### config.mk
export PLATFORM = asap7
export DESIGN_NAME = ram_port_arbiter
export DESIGN_NICKNAME = d
export VERILOG_FILES = /design/src/rtl/ram_port_arbiter.sv
export SDC_FILE = /design/constraint.sdc
export NUM_CORES = 1
export LEC_CHECK = 0
export ABC_AREA = 1
export BUFFER_PORTS_ARGS = -buffer_cell BUFx2_ASAP7_75t_R
export CAP_MARGIN = 20
export CORE_MARGIN = 1
export CORE_UTILIZATION = 49
export CORNER = BC
export DETAILED_ROUTE_END_ITERATION = 8
export HOLD_SLACK_MARGIN = 12.0
export PLACE_DENSITY = 0.87
export SKIP_CTS_REPAIR_TIMING = 1
export SLEW_MARGIN = 10
export SYNTH_ARGS = -nofsm -noshare
export SYNTH_HDL_FRONTEND = slang
export SYNTH_SLANG_ARGS = --single-unit
### constraint.sdc
# times in ps, capacitances in fF
create_clock -name i_clk -period 375 [get_ports i_clk]
set_input_delay 37.5 -clock i_clk [delete_from_list [all_inputs] [get_ports i_clk]]
set_output_delay 37.5 -clock i_clk [all_outputs]
set_load 10 [all_outputs]
### src/rtl/ram_port_arbiter.sv
// Two-requester round-robin arbiter for the single-port sort RAM.
// Requester 0 is the sort datapath, requester 1 the host port; a lock holds the port for swaps.
module ram_port_arbiter #(
  parameter int SIZE_ADDR = 8,
  parameter int SIZE_DATA = 8,
  parameter int LOCK_MAX  = 16
) (
  input  logic                 i_clk,
  input  logic                 i_rst_n,
  input  logic                 i_req0,
  input  logic                 i_req1,
  input  logic                 i_lock0,
  input  logic                 i_lock1,
  input  logic                 i_wr_en0,
  input  logic                 i_wr_en1,
  input  logic [SIZE_ADDR-1:0] i_addr0,
  input  logic [SIZE_ADDR-1:0] i_addr1,
  input  logic [SIZE_DATA-1:0] i_data0,
  input  logic [SIZE_DATA-1:0] i_data1,
  output logic                 o_gnt0,
  output logic                 o_gnt1,
  output logic                 o_rvalid0,
  output logic                 o_rvalid1,
  output logic [SIZE_DATA-1:0] o_rdata,
  output logic [1:0]           o_lock_abort,
  output logic                 o_ram_rd_en,
  output logic                 o_ram_wr_en,
  output logic [SIZE_ADDR-1:0] o_ram_addr,
  output logic [SIZE_DATA-1:0] o_ram_data,
  input  logic [SIZE_DATA-1:0] i_ram_data
);

  // state | meaning
  // IDLE  | no owner; grant by single request or rr_ptr
  // OWN0  | requester 0 holds a lock; only it may be granted
  // OWN1  | requester 1 holds a lock; only it may be granted
  typedef enum logic [1:0] {
    IDLE = 2'd0,
    OWN0 = 2'd1,
    OWN1 = 2'd2
  } state_t;

  localparam int CNT_W = $clog2(LOCK_MAX + 1);
  localparam logic [CNT_W-1:0] CNT_MAX = CNT_W'(LOCK_MAX);
  localparam logic [CNT_W-1:0] CNT_ONE = CNT_W'(1);

  state_t           state;
  logic             rr_ptr;
  logic [CNT_W-1:0] lock_cnt;
  logic             own_id;
  logic             own_req;
  logic             own_lock;
  logic             own_gnt;

  always_comb begin
    o_gnt0 = 1'b0;
    o_gnt1 = 1'b0;
    if (i_rst_n) begin
      case (state)
        IDLE: begin
          if (i_req0 && i_req1) begin
            o_gnt0 = ~rr_ptr;
            o_gnt1 = rr_ptr;
          end else begin
            o_gnt0 = i_req0;
            o_gnt1 = i_req1;
          end
        end
        OWN0:    o_gnt0 = i_req0;
        OWN1:    o_gnt1 = i_req1;
        default: ;
      endcase
    end
  end

  always_comb begin
    o_ram_rd_en = 1'b0;
    o_ram_wr_en = 1'b0;
    o_ram_addr  = '0;
    o_ram_data  = '0;
    if (o_gnt0) begin
      o_ram_rd_en = ~i_wr_en0;
      o_ram_wr_en = i_wr_en0;
      o_ram_addr  = i_addr0;
      o_ram_data  = i_data0;
    end else if (o_gnt1) begin
      o_ram_rd_en = ~i_wr_en1;
      o_ram_wr_en = i_wr_en1;
      o_ram_addr  = i_addr1;
      o_ram_data  = i_data1;
    end
  end

  assign own_id   = (state == OWN1);
  assign own_req  = own_id ? i_req1  : i_req0;
  assign own_lock = own_id ? i_lock1 : i_lock0;
  assign own_gnt  = own_id ? o_gnt1  : o_gnt0;
  assign o_rdata  = i_ram_data;

  always_ff @(posedge i_clk) begin
    if (!i_rst_n) begin
      state        <= IDLE;
      rr_ptr       <= 1'b0;
      lock_cnt     <= '0;
      o_rvalid0    <= 1'b0;
      o_rvalid1    <= 1'b0;
      o_lock_abort <= 2'b00;
    end else begin
      o_rvalid0    <= o_gnt0 & ~i_wr_en0;
      o_rvalid1    <= o_gnt1 & ~i_wr_en1;
      o_lock_abort <= 2'b00;
      case (state)
        IDLE: begin
          if (o_gnt0) begin
            if (i_lock0) begin
              state    <= OWN0;
              lock_cnt <= CNT_ONE;
            end else begin
              rr_ptr <= 1'b1;
            end
          end else if (o_gnt1) begin
            if (i_lock1) begin
              state    <= OWN1;
              lock_cnt <= CNT_ONE;
            end else begin
              rr_ptr <= 1'b0;
            end
          end
        end
        OWN0, OWN1: begin
          // A voluntary release in the timeout cycle is not reported as an abort.
          if (own_gnt && !own_lock) begin
            state    <= IDLE;
            rr_ptr   <= ~own_id;
            lock_cnt <= '0;
          end else if (!own_req && !own_lock) begin
            state    <= IDLE;
            lock_cnt <= '0;
          end else if (lock_cnt == CNT_MAX) begin
            state        <= IDLE;
            rr_ptr       <= ~own_id;
            lock_cnt     <= '0;
            o_lock_abort <= own_id ? 2'b10 : 2'b01;
          end else begin
            lock_cnt <= lock_cnt + CNT_ONE;
          end
        end
        default: begin
          state    <= IDLE;
          lock_cnt <= '0;
        end
      endcase
    end
  end

endmodule

Word-level counts from Yosys, hierarchy flattened --
Index checks and enable logic that the tools add are counted.
Word-level totals: bits in registers 12, latch bits 0, memory bits (writable) 0, ROM bits 0, bits of input ports 48, output and inout bits 32, word-level logic and storage cells 81, memories 0
Cells by class: add/subtract/negate cells 1, multipliers 0, div/mod/pow operators 0, magnitude comparators 0, equality and inequality tests 11, shift operators 0, multiplexer cells 42, bitwise logic cells 9, reductions and logical operators 12
Operators with widths (count):
- $mux 5 | 7
- $mux 8 | 4
- $ne 3x3->1 const B | 7
- $mux 1 | 18
- $mux 2 | 8
- $pmux 5 s2 | 1
- $not 1->1 | 7
- $pmux 1 s2 | 3
- $reduce_and 6->1 | 1
- $add 5x1->5 const B | 1
- $eq 5x5->1 const B | 1
- $reduce_or 5->1 | 1
- $ne 4x4->1 const B | 1
- $pmux 2 s2 | 1
- $reduce_and 4->1 | 1
- $logic_and 1x1->1 | 3
- $reduce_and 3->1 | 1
- $and 1x1->1 | 2
- $eq 2x1->1 const B | 1
- $eq 2x2->1 const B | 1
- $logic_not 1->1 | 2
- $logic_not 2->1 | 1
- $reduce_bool 2->1 | 1
- $reduce_or 2->1 | 1

Depth between registers and ports, before layout --
depth after elaboration 8, depth in mapped cells 11, depth with buffers taken out 10

Worst setup path after synthesis --
No wires, ideal clock.
kind register to output, start reg state[1], end out o_ram_addr[0], arrival 196.3 ps, data required time 337.5 ps, path slack 141.2 ps, stages on the path, launching flop included 7, buffers on the path 3, cells stage by stage DFFHQNx1 BUFx6f NAND3x1 NOR2x1 BUFx2 BUFx2 AO32x1
On the way: elaborated cells on any way between the ends 9, classes of those cells 2 x eq/ne; 6 x mux; 1 x reduce/logical
RTL lines:
- start: declaration | line 47 | state_t state;
- start signal: assignment | line 102 | state <= IDLE;
- start signal: assignment | line 116 | state <= OWN0;
- start signal: assignment | line 123 | state <= OWN1;
- $eq 2x1->1 or $logic_not 2->1 (tied branches) | line 59 | case (state)
- $pmux 1 s2 * | line 59
- $mux 1 * | line 58 | if (i_rst_n) begin
- net o_gnt0 | line 20 | output logic o_gnt0,
- $mux 8 * | line 81 | if (o_gnt0) begin
- end: declaration | line 28 | output logic [SIZE_ADDR-1:0] o_ram_addr,
Mark *: on every way through the listed nets, which the timed path passes. The rest lies on a longest branch.

Worst setup path in the final report --
start reg state[1], end out o_ram_data[7]
On the way: longest elaborated chain between the ends 5, elaborated cells on any way between the ends 9, classes of those cells 2 x eq/ne; 6 x mux; 1 x reduce/logical
RTL lines:
- $eq 2x2->1 or $logic_not 2->1 (tied branches) | line 59
- $pmux 1 s2 | line 59
- $mux 1 | line 58
- $mux 8 | line 86 | end else if (o_gnt1) begin
- $mux 8 * | line 81
- end: declaration | line 29 | output logic [SIZE_DATA-1:0] o_ram_data,
Every way passes the cells marked *; elsewhere a longest branch is shown, timed or not.

==> run_results.csv <==
group,metric,value,unit
placement,dp_hpwl,354,um
clocking,clk-insertion-delay-late,29,ps
route,wl_m4,47,um
route,remaining_drc_errors,0,
die,io_pins,80,
placement,port_buffers,63,
worst_setup_path,worstSetupPathType,"reg2out",
yosys,synthDominantCellAreaShare,20.3,%
die,initial_core_util,51.7,%
power,switching_power,196,uW
grt,grt_overflow_total,0,
route,postRouteAntennaNets,0,
clocking,h-tree-depth,1,
layout,layout-drive-gt1-share,44.7,%
grt,grt_max_degree,21,
route,dr_wl_m3,196,um
yosys,ys_ff_latch,12,
yosys,synth.distinct_cells,25,
yosys,synth_cells,145,
route,vias,1571,
timing,slew_headroom,66.0,%
yosys,synthFlopType,"DFFHQNx1",
worst_setup_path,arrival,245,ps
clocking,numCtsBuffers,3,
timing,fin_crit_sh,75.4,%
worst_setup_path,start_kind,"flip-flop",
die,rows,21,
die,dieArea,63.0,sq um
min_path,hold_path_class,"in2reg",
yosys,synth_area,17.3,sq um
timing,fin_worst_skew,1.39,ps
die,die_y,7.94,um
yosys,syn-num-nets,193,
placement,finalWeightedCongestion,0.552,
yosys,yosysSeqAreaShare,20.3,%
clocking,cts.sinks,12,
die,fp.dieW,7.94,um
layout,multi_input_area,11.5,sq um
layout,num-fill-cells,165,
grt,grt_pass1_vias,1457,
route,drt_iter0_markers,49,
power,p_int,145,uW
yosys,ys_async_sr_fraction,0,%
timing,setup_viol,0,
timing,finalMaxSlewViolations,0,
grt,grt_pass1_wl,672,um
die,core,33.4,sq um
yosys,yosys_warnings,1,
power,p_leak,13.0,nW
power,power_frac_comb,70.1,%
power,power_density,15400,nW/um^2
run,cap_violations,0,
yosys,syn_avg_cell_area,0.119,sq um
worst_setup_path,endpoint_kind,"output port",
route,wire_per_inst,1.77,um
clocking,tritoncts,"built",
power,seq_power_share,22.4,%
timing,tightest_slew,109,ps
layout,syn_to_final_growth,27.9,%
clocking,cts.reportedPaths.clkPinSlew,15,ps
worst_setup_path,critPathLaunch,"state[1]",
worst_setup_path,r2r-start,"state[1]",
power,irDropWorstVdd,8.44,mV
layout,fin_nets,247,
layout,utilization,66.1,%
route,vias_per_cell,6.57,
yosys,synthTopCellsByArea,"DFFHQNx1, AO32x1, NAND2x1",
route,wirelength,422,um
timing,fin_setup_tns,0,ps
layout,ff_latch_area,3.50,sq um
yosys,yosysTopAreaCell,"DFFHQNx1",
route,drtPass1Iterations,2,
min_path,hold_path.startpoint,"i_wr_en0",
timing,fmax,3.54,GHz
worst_setup_path,worst-endpoint-required,338,ps
power,swShare,57.4,%
route,wl_m2,145,um
outcome,status,"finished, final reports clean",
layout,num_antenna_cells,0,
yosys,synthTopCellsByCount,"AO32x1, NAND2x1, INVx1",
timing,final_hold_viol_count,0,
grt,globalRouteTotalUtil,8.51,%
clocking,clockRootBuffer,"BUFx2",
timing,rsz0062_at_grt,"false",
power,p_clk_share,7.5,%
worst_setup_path,critPathMaxFanout,20,
clocking,clock_path_buffers,2,
timing,period_needed,283,ps
[stage by stage]
step	hold WS [ps]	area, sq um	worst slack (ps)	cells	total power, mW
final	15.9	22.1	92.4	239	0.341
after global routing	14.4	22.1	87.0	239	0.350
after CTS	15.6	22.1	97.0	239	0.341
after detailed placement	48.7	21.9	125	236	0.316
after global placement	48.5	21.9	130	236	0.312
after floorplan	34.8	17.3	141	145	0.292
[metal layers]
layer  share of wire (%)  vias up  track usage [%]
M4                    11       55             4.06
M2                    34      789             17.5
M1                     -      599                -
M7                     0        -                0
M6                     0        0            0.212
M5                   7.6        2             3.93
M3                    46      126             16.2
[cell usage in the layout (no fill, tap or decap), drive strengths merged]
cell	synthesis	final
DFFHQN	12	12
XOR2	2	2
AND2	2	2
AND3	1	1
NOR2	18	18
AOI21	10	10
AND4	2	2
AO21	4	4
OAI21	9	9
AO32	17	17
OR3	1	1
OA211	1	1
INV	17	17
NAND2	22	22
NAND3	9	9
NOR3	1	1
BUF	15	67
OA21	1	1
OR2	1	1
[power groups by stage]
| stage | sequential [mW] | combinational, mW | clock [mW] |
|---|---|---|---|
| 2_1_floorplan | 0.0718 | 0.221 | 0 |
| 3_3_place_gp | 0.0775 | 0.234 | 0 |
| 3_5_place_dp | 0.0780 | 0.238 | 0 |
| 4_1_cts | 0.0763 | 0.238 | 0.0261 |
| 5_1_grt | 0.0767 | 0.246 | 0.0278 |
| 6_report | 0.0763 | 0.239 | 0.0256 |
[worst max-delay path, cell delays in order, from the launching register on]
cell and delay, ps:
DFFHQNx1 79, NAND3x1 24, NOR2x1 40, AO32x1 39, BUFx2 26
[final timing paths]
check	to	slack, ps	depth (start not counted)
setup / recovery	o_ram_data[7]	92	4
hold reg to reg	lock_cnt[1]	52	2
hold / removal	o_rvalid0	16	2
setup reg to reg	state[1]	126	9
[registers in the layout, indices dropped and copies added, names as in the netlist]
register / cells
lock_cnt: 5
o_lock_abort: 2
state: 2
o_rvalid0: 1
o_rvalid1: 1
rr_ptr: 1
[final cells by class]
type | instances | area share (%)
well taps | 42 | 5.55
inverters | 17 | 4.10
clock buffers | 3 | 0.991
flip-flops and latches | 12 | 15.9
repair buffers | 64 | 21.2
multi-input cells | 101 | 52.3
[logic make-up after synthesis]
logic type             count (synthesis)  share of synthesized area (%)
AO/OA/AOI/OAI                         42                           27.6
AND/OR/NAND/NOR                       57                           37.4
buffers and inverters                 32                           12.8
XOR/XNOR                               2                           1.86
flip-flops                            12                           20.3
(Power assumes the default switching activity.)
